File: config.mk
export PLATFORM = ihp-sg13g2
export DESIGN_NAME = out_port_fifo
export DESIGN_NICKNAME = d
export VERILOG_FILES = /design/src/rtl/out_port_pkg.sv /design/src/rtl/out_port_mem.sv /design/src/rtl/out_port_fifo.sv
export SDC_FILE = /design/constraint.sdc
export NUM_CORES = 1
export LEC_CHECK = 0
export ABC_AREA = 0
export BUFFER_PORTS_ARGS = -buffer_cell sg13g2_buf_2
export CORE_ASPECT_RATIO = 1.25
export CORE_MARGIN = 20
export CORE_UTILIZATION = 43
export CTS_CLUSTER_SIZE = 8
export DETAILED_ROUTE_END_ITERATION = 16
export PLACE_DENSITY = 0.71
export SLEW_MARGIN = 15
export SYNTH_ARGS = -nofsm -noshare
export SYNTH_HDL_FRONTEND = slang
export SYNTH_HIERARCHICAL = 1
export SYNTH_SLANG_ARGS = --single-unit
File: constraint.sdc
create_clock -name clock -period 1.1 [get_ports clock]
set_input_delay 0.11 -clock clock [delete_from_list [all_inputs] [get_ports clock]]
set_output_delay 0.11 -clock clock [all_outputs]
set_load 0.02 [all_outputs]
File: src/rtl/out_port_pkg.sv
// Shared constants and types for the buffered OUT port.
package out_port_pkg;

  localparam int unsigned OUT_WIDTH = 16;
  localparam int unsigned OUT_DEPTH = 8;

  typedef enum logic [1:0] {
    EMPTY   = 2'd0,
    PARTIAL = 2'd1,
    FULL    = 2'd2
  } fill_state_e;

  // Bits needed to hold an occupancy of 0..depth inclusive.
  function automatic int unsigned cnt_width(input int unsigned depth);
    return $clog2(depth + 1);
  endfunction

endpackage

File: src/rtl/out_port_mem.sv
// FIFO storage: one synchronous write port, one asynchronous read port, no reset.
module out_port_mem #(
  parameter int unsigned WIDTH = 16,
  parameter int unsigned DEPTH = 8,
  parameter int unsigned AW    = $clog2(DEPTH)
) (
  input  logic             clock,
  input  logic             we,
  input  logic [AW-1:0]    waddr,
  input  logic [WIDTH-1:0] wdata,
  input  logic [AW-1:0]    raddr,
  output logic [WIDTH-1:0] rdata
);

  logic [WIDTH-1:0] mem [DEPTH];

  always_ff @(posedge clock) begin
    if (we) mem[waddr] <= wdata;
  end

  assign rdata = mem[raddr];

endmodule

File: src/rtl/out_port_fifo.sv
// First-word-fall-through output FIFO behind the CPU OUT instruction.
// Define OUT_PORT_DROP_CNT_EN to build the saturating rejected-write counter.
module out_port_fifo
  import out_port_pkg::*;
#(
  parameter int unsigned WIDTH = OUT_WIDTH,
  parameter int unsigned DEPTH = OUT_DEPTH
) (
  input  logic                         clock,
  input  logic                         reset_n,
  input  logic                         wr_valid,
  input  logic [WIDTH-1:0]             wr_data,
  output logic                         wr_ready,
  output logic                         rd_valid,
  output logic [WIDTH-1:0]             rd_data,
  input  logic                         rd_ready,
  output logic [cnt_width(DEPTH)-1:0]  count,
  output logic [WIDTH-1:0]             last_value,
  output logic [7:0]                   drop_count
);

  localparam int unsigned PW = $clog2(DEPTH);
  localparam int unsigned CW = cnt_width(DEPTH);

  logic [PW-1:0] wr_ptr;
  logic [PW-1:0] rd_ptr;
  logic          wr_fire;
  logic          rd_fire;
  fill_state_e   fill_state;

  // Flags depend only on the count register, so rd_ready never reaches wr_ready.
  assign wr_ready = (count != CW'(DEPTH));
  assign rd_valid = (count != CW'(0));
  assign wr_fire  = wr_valid && wr_ready;
  assign rd_fire  = rd_valid && rd_ready;

  out_port_mem #(
    .WIDTH (WIDTH),
    .DEPTH (DEPTH),
    .AW    (PW)
  ) u_mem (
    .clock (clock),
    .we    (wr_fire),
    .waddr (wr_ptr),
    .wdata (wr_data),
    .raddr (rd_ptr),
    .rdata (rd_data)
  );

  always_ff @(posedge clock or negedge reset_n) begin
    if (!reset_n) begin
      wr_ptr     <= '0;
      rd_ptr     <= '0;
      count      <= '0;
      last_value <= '0;
    end else begin
      if (wr_fire) begin
        wr_ptr     <= wr_ptr + PW'(1);
        last_value <= wr_data;
      end
      if (rd_fire) rd_ptr <= rd_ptr + PW'(1);
      if (wr_fire && !rd_fire)      count <= count + CW'(1);
      else if (rd_fire && !wr_fire) count <= count - CW'(1);
    end
  end

`ifdef OUT_PORT_DROP_CNT_EN
  // Every cycle a write is offered while full counts once; saturates at 255.
  always_ff @(posedge clock or negedge reset_n) begin
    if (!reset_n) begin
      drop_count <= '0;
    end else if (wr_valid && !wr_ready && (drop_count != 8'hFF)) begin
      drop_count <= drop_count + 8'd1;
    end
  end
`else
  assign drop_count = '0;
`endif

  always_comb begin
    fill_state = PARTIAL;
    if (count == CW'(0))          fill_state = EMPTY;
    else if (count == CW'(DEPTH)) fill_state = FULL;
  end

  a_full_blocks_write: assert property (@(posedge clock) disable iff (!reset_n)
    (fill_state == FULL) |-> !wr_ready);
  a_empty_blocks_read: assert property (@(posedge clock) disable iff (!reset_n)
    (fill_state == EMPTY) |-> !rd_valid);

endmodule

### Yosys cells after proc, flatten, opt, wreduce, memory -nomap -nowiden

Memory sizes are Yosys's and may differ from the RTL's.
Cells that the tools add are included.
W data, S select, Z words.

* flip-flop bits (word level): 26
* word-level logic and storage cells: 22
* output and inout port bits: 46
* RAM bits: 128
* memories kept: 1
* bits of input ports: 20

* eq/ne operators: 1
* reductions and logical operators: 8
* $add $sub $neg: 4
* multiplexer cells: 4

Memories
* u_mem.mem: words 8, width 16, read ports 1, clocked after memory_dff 0, write ports 1, RTL line out_port_mem.sv:15 `logic [WIDTH-1:0] mem [DEPTH];`

Operators with widths (number)
* $mux W4: 2
* $add A3 B1 Y3 const B: 2
* $add A4 B1 Y4 const B: 1
* $logic_and A1 B1 Y1: 4
* $ne A4 B4 Y1 const B: 1
* $reduce_bool A4 Y1: 1
* $sub A4 B1 Y4 const B: 1
* $logic_not A1 Y1: 2
* $mux W1: 2
* $reduce_bool A2 Y1: 1

### Depth between registers and ports, before layout

Gate-level depths: netlist of the first run.

* depth in word-level cells: 6
* mapped depth: 9

### Cells and area by module

Netlist of the first run, hierarchy kept.

By module, submodules not included
* out_port_mem: instances 1, area each 10888.2 sq um, sequential area each 6270.6 sq um, cells an instance 361
* out_port_fifo: instances 1, area each 2277.0 sq um, sequential area each 1273.7 sq um, cells an instance 108

### Worst setup path after synthesis of the first run

Ideal clock, no wire load.

* kind: register -> register
* start: register count[1]
* end: memory u_mem.mem[7][10]
* slack: -0.191 ns
* clock period less this slack: 1.291 ns
* buffers on the path: 4
* stages on the path, launching flop included: 10
* required time: 0.978 ns
* data arrival time: 1.169 ns
* library setup time: 0.122 ns
* cells stage by stage: dfrbpq_1 -> nor3_2 -> a21oi_2 -> buf_8 -> buf_16 -> nand2_2 -> or2_1 -> buf_4 -> buf_8 -> mux2_1

* word-level cells in the longest chain between the ends: 4

RTL lines
* from (decl): RTL line out_port_fifo.sv:17 `output logic [cnt_width(DEPTH)-1:0] count,`
* from (signal assigned): RTL line out_port_fifo.sv:62 `if (wr_fire && !rd_fire) count <= count + CW'(1);`
* from (signal assigned): RTL line out_port_fifo.sv:63 `else if (rd_fire && !wr_fire) count <= count - CW'(1);`
* $ne A4 B4 Y1: RTL line out_port_fifo.sv:32 `assign wr_ready = (count != CW'(DEPTH));`
* $logic_and A1 B1 Y1: RTL line out_port_fifo.sv:34 `assign wr_fire = wr_valid && wr_ready;`
* via wr_fire: RTL line out_port_fifo.sv:27 `logic wr_fire;`
* $mux W1: RTL line out_port_mem.sv:18 `if (we) mem[waddr] <= wdata;`
* $mux W1 (implied by the code): RTL line out_port_mem.sv:18
* to (decl): RTL line out_port_mem.sv:15

The timed path passes the listed nets, and every way through them passes these cells.

### Final worst setup path of the first run

* start: register rd_ptr[2]
* end: output port rd_data[12]

* word-level cells in the longest chain between the ends: 1

RTL lines
* from (decl): RTL line out_port_fifo.sv:26 `logic [PW-1:0] rd_ptr;`
* from (signal assigned): RTL line out_port_fifo.sv:61 `if (rd_fire) rd_ptr <= rd_ptr + PW'(1);`
* $mem_v2 Z8 W16
* to (decl): RTL line out_port_fifo.sv:15 `output logic [WIDTH-1:0] rd_data,`

No other way between the ends.

==> results of run 1 <==
## area by class of cell
cell class                      count  area, µm²  share of cell area [%]
Clock inverter                      6       32.7                   0.191
Tie cell                          136        987                    5.77
Sequential cell                   154       7560                    44.2
Inverter                            2       10.9                  0.0637
Multi-Input combinational cell    254       4820                    28.2
Timing Repair Buffer              163       2180                    12.7
Clock buffer                       50       1510                    8.84
## state kept, by name, indices dropped and copies added (netlist names)
signal / cells
count: 4
last_value: 16
rd_ptr: 3
u_mem/mem: 128
wr_ptr: 3
## power by group
group / total, mW / internal [mW] / switching [mW]
logic: 8.22 / 5.30 / 2.92
clock network: 6.23 / 4.34 / 1.89
registers: 12.1 / 11.1 / 0.965
## synthesized netlist by cell type, types with 4 or more instances
| cell | instances | area, µm² |
|---|---|---|
| nand2_1 | 7 | 50.8 |
| dfrbpq_1 | 154 | 7540 |
| nor2b_1 | 5 | 45.4 |
| mux2_2 | 25 | 499 |
| buf_2 | 8 | 72.6 |
| mux2_1 | 135 | 2450 |
| mux4_1 | 32 | 1220 |
| buf_1 | 26 | 189 |
| buf_4 | 6 | 87.1 |
| xnor2_1 | 4 | 58.1 |
| nand2b_1 | 6 | 54.4 |
| nor2_1 | 7 | 50.8 |
| buf_8 | 15 | 354 |
## cell families after synthesis
group                  Yosys count
multiplexers                   192
AND/OR/NAND/NOR                 44
AO/OA/AOI/OAI                   11
other                            2
buffers and inverters           59
XOR/XNOR                         7
flip-flops                     154
## layer usage
metal   up-vias  global-route usage, %
Metal1     2304                      -
Metal2     2006                   17.0
Metal3       36                   10.4
Metal4        0                      0
Metal5        -                      0
## what timing repair did
action | CTS | global route
gates resized for setup | 33 | 29
hold buffers | 18 | 0
pin swaps | 1 | 7
endpoints found under the hold margin | 27 | 0
endpoints found under the setup margin | 51 | 34
setup buffers | 8 | 6
## worst paths after layout
check	start	slack (ns)	cells past startpoint	end
setup / recovery	rd_ptr[2]	-0.24	5	rd_data[12]
hold / removal	wr_valid	0.12	5	wr_ptr[1]
setup reg to reg	count[0]	-0.06	7	u_mem/mem[7][15]
hold reg to reg	u_mem/mem[1][4]	0.31	1	u_mem/mem[1][4]
max in group asynchronous	reset_n	0.43	3	wr_ptr[2]
min in group asynchronous	reset_n	0.37	2	count[3]
## worst max-delay path: cells and delay by family, from the launching register on
kind | cells | cell delay (ns)
flops | 1 | 0.20
buf+inv | 3 | 0.31
mux | 2 | 0.36
==> summary.txt, run 1 <==
Timing
  • Pins over their fanout limit: 1
  • Final worst slack: -0.236 ns
  • Period Utilization, post-route: 121%
  • Fin Hold WS: 0.125 ns
  • Worst slew pin tran: 0.223 ns
  • Final setup vio count: 35
  • Skew final: 0.0280 ns
  • RSZ-0062 raised after global routing: true
  • Tmin final: 1.34 ns
  • Final hold vios: 0
  • Setup TNS: -3.68 ns
  • Fmax: 749 MHz
  • Slew HR: 91.1%
  • Slew Limit Fails: 0

Route
  • Final ANT Viol Nets: 0
  • Top layer in use: Metal4
  • Routed wire length per instance: 29.6 µm
  • Routed Metal2 length: 12,600 µm
  • Total Routed Length: 22,700 µm
  • Initial DRC count: 197
  • Metal3 routed wirelength: 9900 µm
  • Total number of vias: 4,346
  • Vias per cell: 5.68
  • Drt pass-1 iters: 4
  • Routed wl Metal4: 141 µm
  • DRC viols: 0

Placement
  • # port buffers: 57
  • Placer Congestion: 0.521
  • Dpl cells: 679
  • Pre-CTS setup slack: -0.0759 ns
  • Placement Cell Area: 14,700 µm²
  • HPWL Detailed: 16,600 µm

Clocking
  • CTS Buf Count: 49
  • Skew-Pair Late Insertion Delay: 0.38 ns
  • TritonCTS Sinks: 154
  • CTS tree: built
  • Max Root-Sink Buffers: 3
  • H-Tree Depth: 5
  • Root buf cell: buf_8
  • Clk pin slew, worst setup/hold paths: 0.02 ns

Logic synthesis
  • Syn Area/Cell: 28.1 µm²
  • Largest family of logic cells by synthesized area: multiplexers
  • Most common flop cell mapped by yosys: dfrbpq_1
  • Flops & latches, synth: 154
  • Instance count of the mapped netlist: 469
  • Register area share after synthesis: 57.3%
  • Compound-Gate Fraction of Synth Area: 0.937%
  • Netlist cell types: 33
  • Synth Cell Area: 13,200 µm²
  • Post-synthesis simple-gate area fraction: 3.11%
  • Xor and xnor area share after synthesis: 0.772%
  • Ys Warns: 4
  • Mux contribution to synthesized area: 31.7%

Floorplanning
  • Core box area: 30,100 µm²
  • Die W: 197 µm
  • Die ar.: 46,300 µm²
  • Tap Count: 0
  • # IOs: 66
  • Site Rows: 51
  • Chip Height: 236 µm
  • Initial Util: 43.8%

Status
  • Status: finished, violations left
  • Failing checks: max-fanout violations, negative setup slack

Cells and area
  • Fin area: 17,100 µm²
  • Core Util, Final: 56.9%
  • Most common cell after layout, fill and taps aside: dfrbpq_1
  • Antenna fix cells: 0
  • Share of cells above drive strength 1: 25.8%
  • Area Overhead vs Synth: 29.9%
  • Most frequent cells in the layout: 148 x dfrbpq_1, 134 x mux2_1, 128 x tiehi, 66 x buf_8, 58 x buf_2
  • # fillers: 1,467
  • Fin cells: 765
  • Nets@finish: 780

Pwr
  • Worst VDD drop: 0.0187 V
  • Pwr/cell area: 1550 nW/µm²
  • Total power: 26.5 mW
  • Cell leakage power: 967 nW

Setup path
  • Arrival @ worst endpoint: 1.23 ns
  • Cell breakdown of the critical path: buf_8 -> buf_8 -> mux4_1 -> mux2_1 -> buf_2
  • Worst path max stage delay: 0.24 ns
  • Data required, critical path: 0.99 ns
  • CP Launch Type: register
  • Cell repeated most along the worst path: buf_8
  • Max FO, Critical Path: 8
  • Crit-path slowest cell: mux4_1
  • CP Class: reg2out
  • Crit. End Element: output pin

Global route
  • Largest net degree at the start of global routing: 17
  • First-pass GRT wire length: 34,900 µm
  • GR Overflow Total: 0
  • Total GRT Usage: 6.67%
  • Vias in the first global route: 4,850
  • Initial antenna violation count: 0

Job
  • MaxCap Viol Count: 0

Worst hold path
  • Worst hold path class: in2reg
(Power assumes the default switching activity.)
==> inputs of run 2 (changes only) <==
--- a/config.mk
+++ b/config.mk
@@ -12,7 +12,7 @@
 export CORE_UTILIZATION = 43
 export CTS_CLUSTER_SIZE = 8
 export DETAILED_ROUTE_END_ITERATION = 16
-export PLACE_DENSITY = 0.71
+export PLACE_DENSITY = 0.68
 export SLEW_MARGIN = 15
 export SYNTH_ARGS = -nofsm -noshare
 export SYNTH_HDL_FRONTEND = slang
==> constraint.sdc (replaced) <==
create_clock -name clock -period 1.65 [get_ports clock]
set_input_delay 0.165 -clock clock [delete_from_list [all_inputs] [get_ports clock]]
set_output_delay 0.165 -clock clock [all_outputs]
set_load 0.02 [all_outputs]
==> summary.txt, run 2 (synthesized netlist as in run 1, its figures left out) <==
Status
  • Status: finished, violations left (unchanged)
  • Failing checks: max-fanout violations (was max-fanout violations, negative setup slack)

Cells and area
  • Biggest register: u_mem/mem (unchanged)
  • Largest register FFs: 128 (unchanged)
  • Area occupied by multi-input gates: 4800 µm² (was 4820 µm²)
  • Area Overhead vs Synth: 22.8% (was 29.9%)
  • Share of cells above drive strength 1: 20.8% (was 25.8%)
  • Most frequent cells in the layout: 152 x dfrbpq_1, 135 x mux2_1, 128 x tiehi, 67 x buf_2, 48 x buf_1 (was 148 x dfrbpq_1, 134 x mux2_1, 128 x tiehi, 66 x buf_8, 58 x buf_2)
  • Most common cell after layout, fill and taps aside: dfrbpq_1 (unchanged)
  • # fillers: 1,522 (was 1,467)
  • Biggest regs: u_mem/mem (128), last_value (16), count (4) (unchanged)
  • Core Util, Final: 53.7% (was 56.9%)
  • Fin cells: 735 (was 765)
  • Nets@finish: 751 (was 780)
  • Seq. cell area: 7550 µm² (was 7560 µm²)
  • Antenna fix cells: 0 (unchanged)

Floorplanning
  • Chip Height: 236 µm (unchanged)
  • # IOs: 66 (unchanged)
  • Die W: 197 µm (unchanged)
  • Initial Util: 43.8% (unchanged)
  • Core box area: 30,100 µm² (unchanged)
  • Tap Count: 0 (unchanged)
  • Site Rows: 51 (unchanged)
  • Die ar.: 46,300 µm² (unchanged)

Timing
  • RSZ-0062 raised after global routing: false (was true)
  • Worst slew pin tran: 0.323 ns (was 0.223 ns)
  • Slew HR: 87.1% (was 91.1%)
  • Period Utilization, post-route: 91.8%
  • Final setup vio count: 0 (was 35)
  • Fin Hold WS: 0.0172 ns (was 0.125 ns)
  • Slew Limit Fails: 0 (unchanged)
  • Pins over their fanout limit: 1 (unchanged)
  • Final worst slack: 0.135 ns (was -0.236 ns)
  • Final hold vios: 0 (unchanged)
  • Tmin final: 1.51 ns
  • Fmax: 660 MHz
  • Skew final: 0.0144 ns (was 0.0280 ns)
  • Setup TNS: 0 ns (was -3.68 ns)

Setup path
  • Crit-path slowest cell: dfrbpq_2 (was mux4_1)
  • Cell repeated most along the worst path: buf_8 (unchanged)
  • Delay-heaviest family, CP: multiplexers (unchanged)
  • Cell breakdown of the critical path: buf_8 -> buf_8 -> mux4_1 -> mux2_1 -> buf_2 (unchanged)
  • CP bufs+invs: 3 (unchanged)
  • R2r setup slk: 0.29 ns (was -0.06 ns)
  • Arrival @ worst endpoint: 1.35 ns (was 1.23 ns)
  • R2R cell count: 6 (was 7)
  • Max FO, Critical Path: 8 (unchanged)
  • CP Depth: 5 (unchanged)
  • Reg2reg end: u_mem/mem[6][4] (was u_mem/mem[7][15])
  • Crit. End Element: output pin (unchanged)
  • Data required, critical path: 1.48 ns (was 0.99 ns)
  • CP Launch Type: register (unchanged)
  • Reg-to-Reg Start: count[2] (was count[0])
  • Worst path max stage delay: 0.25 ns (was 0.24 ns)
  • CP Class: reg2out (unchanged)

Global route
  • Total GRT Usage: 6.58% (was 6.67%)
  • Vias in the first global route: 4,636 (was 4,850)
  • GR Overflow Total: 0 (unchanged)
  • First-pass GRT wire length: 34,100 µm (was 34,900 µm)
  • Largest net degree at the start of global routing: 17 (unchanged)
  • Initial antenna violation count: 0 (unchanged)

Route
  • Final ANT Viol Nets: 0 (unchanged)
  • Vias per cell: 5.66 (was 5.68)
  • Total Routed Length: 22,200 µm (was 22,700 µm)
  • Drt pass-1 iters: 4 (unchanged)
  • Initial DRC count: 173 (was 197)
  • Routed wire length per instance: 30.3 µm (was 29.6 µm)
  • DRC viols: 0 (unchanged)
  • Total number of vias: 4,157 (was 4,346)

Clocking
  • Root buf cell: buf_8 (unchanged)
  • Skew-Pair Late Insertion Delay: 0.37 ns (was 0.38 ns)
  • Post-CTS setup buffers: 0 (was 8)
  • Max Root-Sink Buffers: 3 (unchanged)
  • CTS Buf Count: 49 (unchanged)
  • TritonCTS Sinks: 154 (unchanged)
  • H-Tree Depth: 5 (unchanged)
  • CTS tree: built (unchanged)
  • Clk pin slew, worst setup/hold paths: 0.03 ns (was 0.02 ns)

Placement
  • HPWL Detailed: 16,300 µm (was 16,600 µm)
  • Placer Congestion: 0.508 (was 0.521)
  • Dpl cells: 665 (was 679)
  • Pre-CTS setup slack: 0.316 ns (was -0.0759 ns)
  • # port buffers: 57 (unchanged)

Worst hold path
  • Worst hold path class: in2reg (unchanged)
  • Hold Crit Start: wr_data[0] (was wr_valid)
  • Hold path depth: 2 (was 5)
  • Sink of the worst hold path: last_value[0] (was wr_ptr[1])

Pwr
  • Cell leakage power: 1000 nW (was 967 nW)
  • Worst VDD drop: 0.0134 V (was 0.0187 V)
  • Pwr/cell area: 1040 nW/µm² (was 1550 nW/µm²)

Job
  • MaxCap Viol Count: 0 (unchanged)
run 2: changes by cell type in the layout (fill, tap and decap cells not counted), moves of 5 or more:
cell,previous run,this run
buf_1,42,48
buf_2,58,67
buf_4,10,2
buf_8,66,35
nor2_1,2,7
nor2_2,6,1
run 2: worst max-delay path by stage:
stage / startpoint / end
after floorplan: count[1] / u_mem/mem[7][10]
after global placement: wr_valid / u_mem/mem[5][15]
after detailed placement: count[2] / u_mem/mem[3][1]
after CTS: rd_ptr[1] / rd_data[0]
after global routing: rd_ptr[0] / rd_data[9]
final: rd_ptr[2] / rd_data[2]
run 2: metrics by stage:
stage	power [mW]	instance area [µm²]
2_1_floorplan	11.5	14100
3_3_place_gp	12.5	14400
3_5_place_dp	12.7	14400
4_1_cts	16.9	16100
5_1_grt	17.5	16200
6_report	16.7	16200
run 2: timing repair:
item                                   CTS  global route
endpoints found under the hold margin   15             3
gates resized for setup                  0             6
setup endpoints to repair                0            14
hold buffers                            12             3
run 2: power by group:
| part | total, mW | internal [mW] | switching (mW) |
|---|---|---|---|
| logic | 4.50 | 2.77 | 1.73 |
| registers | 8.10 | 7.40 | 0.700 |
| clock network | 4.15 | 2.88 | 1.26 |
run 2: metal layers:
layer,GRT usage (%),up-vias,wire length (µm)
Metal3,10.4,42,9680
Metal2,16.7,1891,12300
Metal4,0,0,265
Metal1,-,2224,-
Metal5,0,-,0
run 2: area by class of cell:
class,count,area share [%]
clock inverters,6,0.202
tie cells,136,6.11
multi-input cells,254,29.7
flip-flops and latches,154,46.7
repair buffers,134,7.90
inverters,2,0.0674
clock buffers,49,9.31
==> inputs of run 3 (changes only) <==
--- a/config.mk
+++ b/config.mk
@@ -12,6 +12,7 @@
 export CORE_UTILIZATION = 43
 export CTS_CLUSTER_SIZE = 8
 export DETAILED_ROUTE_END_ITERATION = 16
+export HOLD_SLACK_MARGIN = 0.06
 export PLACE_DENSITY = 0.68
 export SLEW_MARGIN = 15
 export SYNTH_ARGS = -nofsm -noshare
==> summary.txt, run 3 (synthesized netlist as in run 1, its figures left out) <==
Timing
  • Fmax: 662 MHz (was 660 MHz)
  • Tmin final: 1.51 ns (about the same)
  • Period Utilization, post-route: 91.6% (was 91.8%)
  • Final setup vio count: 0 (unchanged)
  • Pins over their fanout limit: 1 (unchanged)
  • Skew final: 0.0145 ns (was 0.0144 ns)
  • Final hold vios: 0 (unchanged)
  • Slew Limit Fails: 0 (unchanged)
  • Fin Hold WS: 0.314 ns (was 0.0172 ns)
  • Setup TNS: 0 ns (unchanged)
  • Slew HR: 87.1% (about the same)
  • RSZ-0062 raised after global routing: false (unchanged)
  • Worst slew pin tran: 0.323 ns (about the same)

Cells and area
  • Area Overhead vs Synth: 23.3% (was 22.8%)
  • Largest register FFs: 128 (unchanged)
  • Most frequent cells in the layout: 152 x dfrbpq_1, 135 x mux2_1, 128 x tiehi, 67 x buf_2, 48 x buf_1 (unchanged)
  • Most common cell after layout, fill and taps aside: dfrbpq_1 (unchanged)
  • Share of cells above drive strength 1: 20.7% (was 20.8%)
  • Nets@finish: 755 (was 751)
  • Antenna fix cells: 0 (unchanged)
  • Biggest register: u_mem/mem (unchanged)
  • Core Util, Final: 54.0% (was 53.7%)
  • # fillers: 1,518 (was 1,522)
  • Biggest regs: u_mem/mem (128), last_value (16), count (4) (unchanged)

Worst hold path
  • Worst hold path class: reg2reg (was in2reg)

Floorplanning
  • Die ar.: 46,300 µm² (unchanged)
  • Site Rows: 51 (unchanged)
  • Chip Height: 236 µm (unchanged)
  • Initial Util: 43.8% (unchanged)
  • # IOs: 66 (unchanged)
  • Tap Count: 0 (unchanged)
  • Die W: 197 µm (unchanged)
  • Core box area: 30,100 µm² (unchanged)

Setup path
  • Arrival @ worst endpoint: 1.35 ns (about the same)
  • CP Class: reg2out (unchanged)
  • Max FO, Critical Path: 8 (unchanged)
  • Data required, critical path: 1.48 ns (about the same)
  • Crit. End Element: output pin (unchanged)
  • CP Launch Type: register (unchanged)

Route
  • Initial DRC count: 171 (was 173)
  • Vias per cell: 5.65 (was 5.66)
  • Total number of vias: 4,176 (was 4,157)
  • Total Routed Length: 22,300 µm (was 22,200 µm)
  • Drt pass-1 iters: 4 (unchanged)
  • Final ANT Viol Nets: 0 (unchanged)
  • Routed wire length per instance: 30.2 µm (was 30.3 µm)
  • DRC viols: 0 (unchanged)

Clocking
  • Post-CTS setup buffers: 0 (unchanged)
  • CTS tree: built (unchanged)
  • Skew-Pair Late Insertion Delay: 0.37 ns (about the same)
  • H-Tree Depth: 5 (unchanged)
  • Root buf cell: buf_8 (unchanged)
  • Clk pin slew, worst setup/hold paths: 0.02 ns (was 0.03 ns)
  • CTS Buf Count: 49 (unchanged)
  • Max Root-Sink Buffers: 3 (unchanged)
  • TritonCTS Sinks: 154 (unchanged)

Global route
  • Vias in the first global route: 4,655 (was 4,636)
  • Largest net degree at the start of global routing: 17 (unchanged)
  • Initial antenna violation count: 0 (unchanged)
  • Metal3 Use GR: 10.3% (was 10.4%)
  • Metal4 global-route usage: 0% (unchanged)
  • Global route hottest layer: Metal2 (unchanged)
  • GR Overflow Total: 0 (unchanged)
  • Total GRT Usage: 6.60% (was 6.58%)
  • First-pass GRT wire length: 34,100 µm (about the same)
  • Grt Metal2 use: 16.8% (was 16.7%)

Placement
  • HPWL Detailed: 16,300 µm (unchanged)
  • # port buffers: 57 (unchanged)
  • Placer Congestion: 0.508 (unchanged)

Status
  • Failing checks: max-fanout violations (unchanged)
  • Status: finished, violations left (unchanged)

Pwr
  • Pwr/cell area: 1030 nW/µm² (was 1040 nW/µm²)
  • Cell leakage power: 998 nW (was 1000 nW)
  • Worst VDD drop: 0.0134 V (about the same)

Job
  • MaxCap Viol Count: 0 (unchanged)
[run 3: cell count changes in the layout (fill, tap and decap cells not counted)]
cell | previous run | this run
dlygate4sd3_1 | 15 | 19
[run 3: stage by stage]
step	instance area (µm²)	std cells	total power, mW	setup WS, ns
after global routing	16200	739	17.5	0.0122
after detailed placement	14400	665	12.7	0.316
after floorplan	14100	603	11.5	0.359
final	16200	739	16.8	0.139
after global placement	14400	665	12.5	0.339
after CTS	16200	739	16.9	0.0120
[run 3: where the power goes]
| group | internal [mW] | total, mW | switching, mW |
|---|---|---|---|
| logic | 2.77 | 4.51 | 1.73 |
| registers | 7.40 | 8.10 | 0.699 |
| clock network | 2.88 | 4.15 | 1.26 |
[run 3: timing repair]
item	4_1_cts	5_1_grt
endpoints found under the hold margin	22	0
hold buffers	19	0
gates resized for setup	0	6
setup endpoints to repair	0	14
[run 3: worst max-delay path, stage by stage, from the launching register on]
cell	delay (ns)
dfrbpq_2	0.25
buf_8	0.14
buf_8	0.11
mux4_1	0.23
mux2_1	0.14
buf_2	0.11
[run 3: path summary, 6_finish.rpt]
path	from	to	slack [ns]	depth (start not counted)
max reg2reg	count[2]	u_mem/mem[6][4]	0.29	6
min reg2reg	u_mem/mem[6][10]	u_mem/mem[6][10]	0.31	1
min in group asynchronous	reset_n	last_value[9]	0.35	2
min	u_mem/mem[6][10]	u_mem/mem[6][10]	0.31	1
max in group asynchronous	reset_n	last_value[13]	0.92	3
max	rd_ptr[2]	rd_data[2]	0.14	5
[run 3: area by class of cell]
type / instances / area, µm² / area share (%)
clock inverters: 6 / 32.7 / 0.201
inverters: 2 / 10.9 / 0.0671
clock buffers: 49 / 1500 / 9.27
repair buffers: 138 / 1340 / 8.27
tie cells: 136 / 987 / 6.08
flip-flops and latches: 154 / 7550 / 46.5
multi-input cells: 254 / 4800 / 29.6
[run 3: layer usage]
layer,vias to the layer above,wire length (µm)
Metal2,1904,12400
Metal3,40,9690
Metal4,0,254
Metal1,2232,-
Metal5,-,0
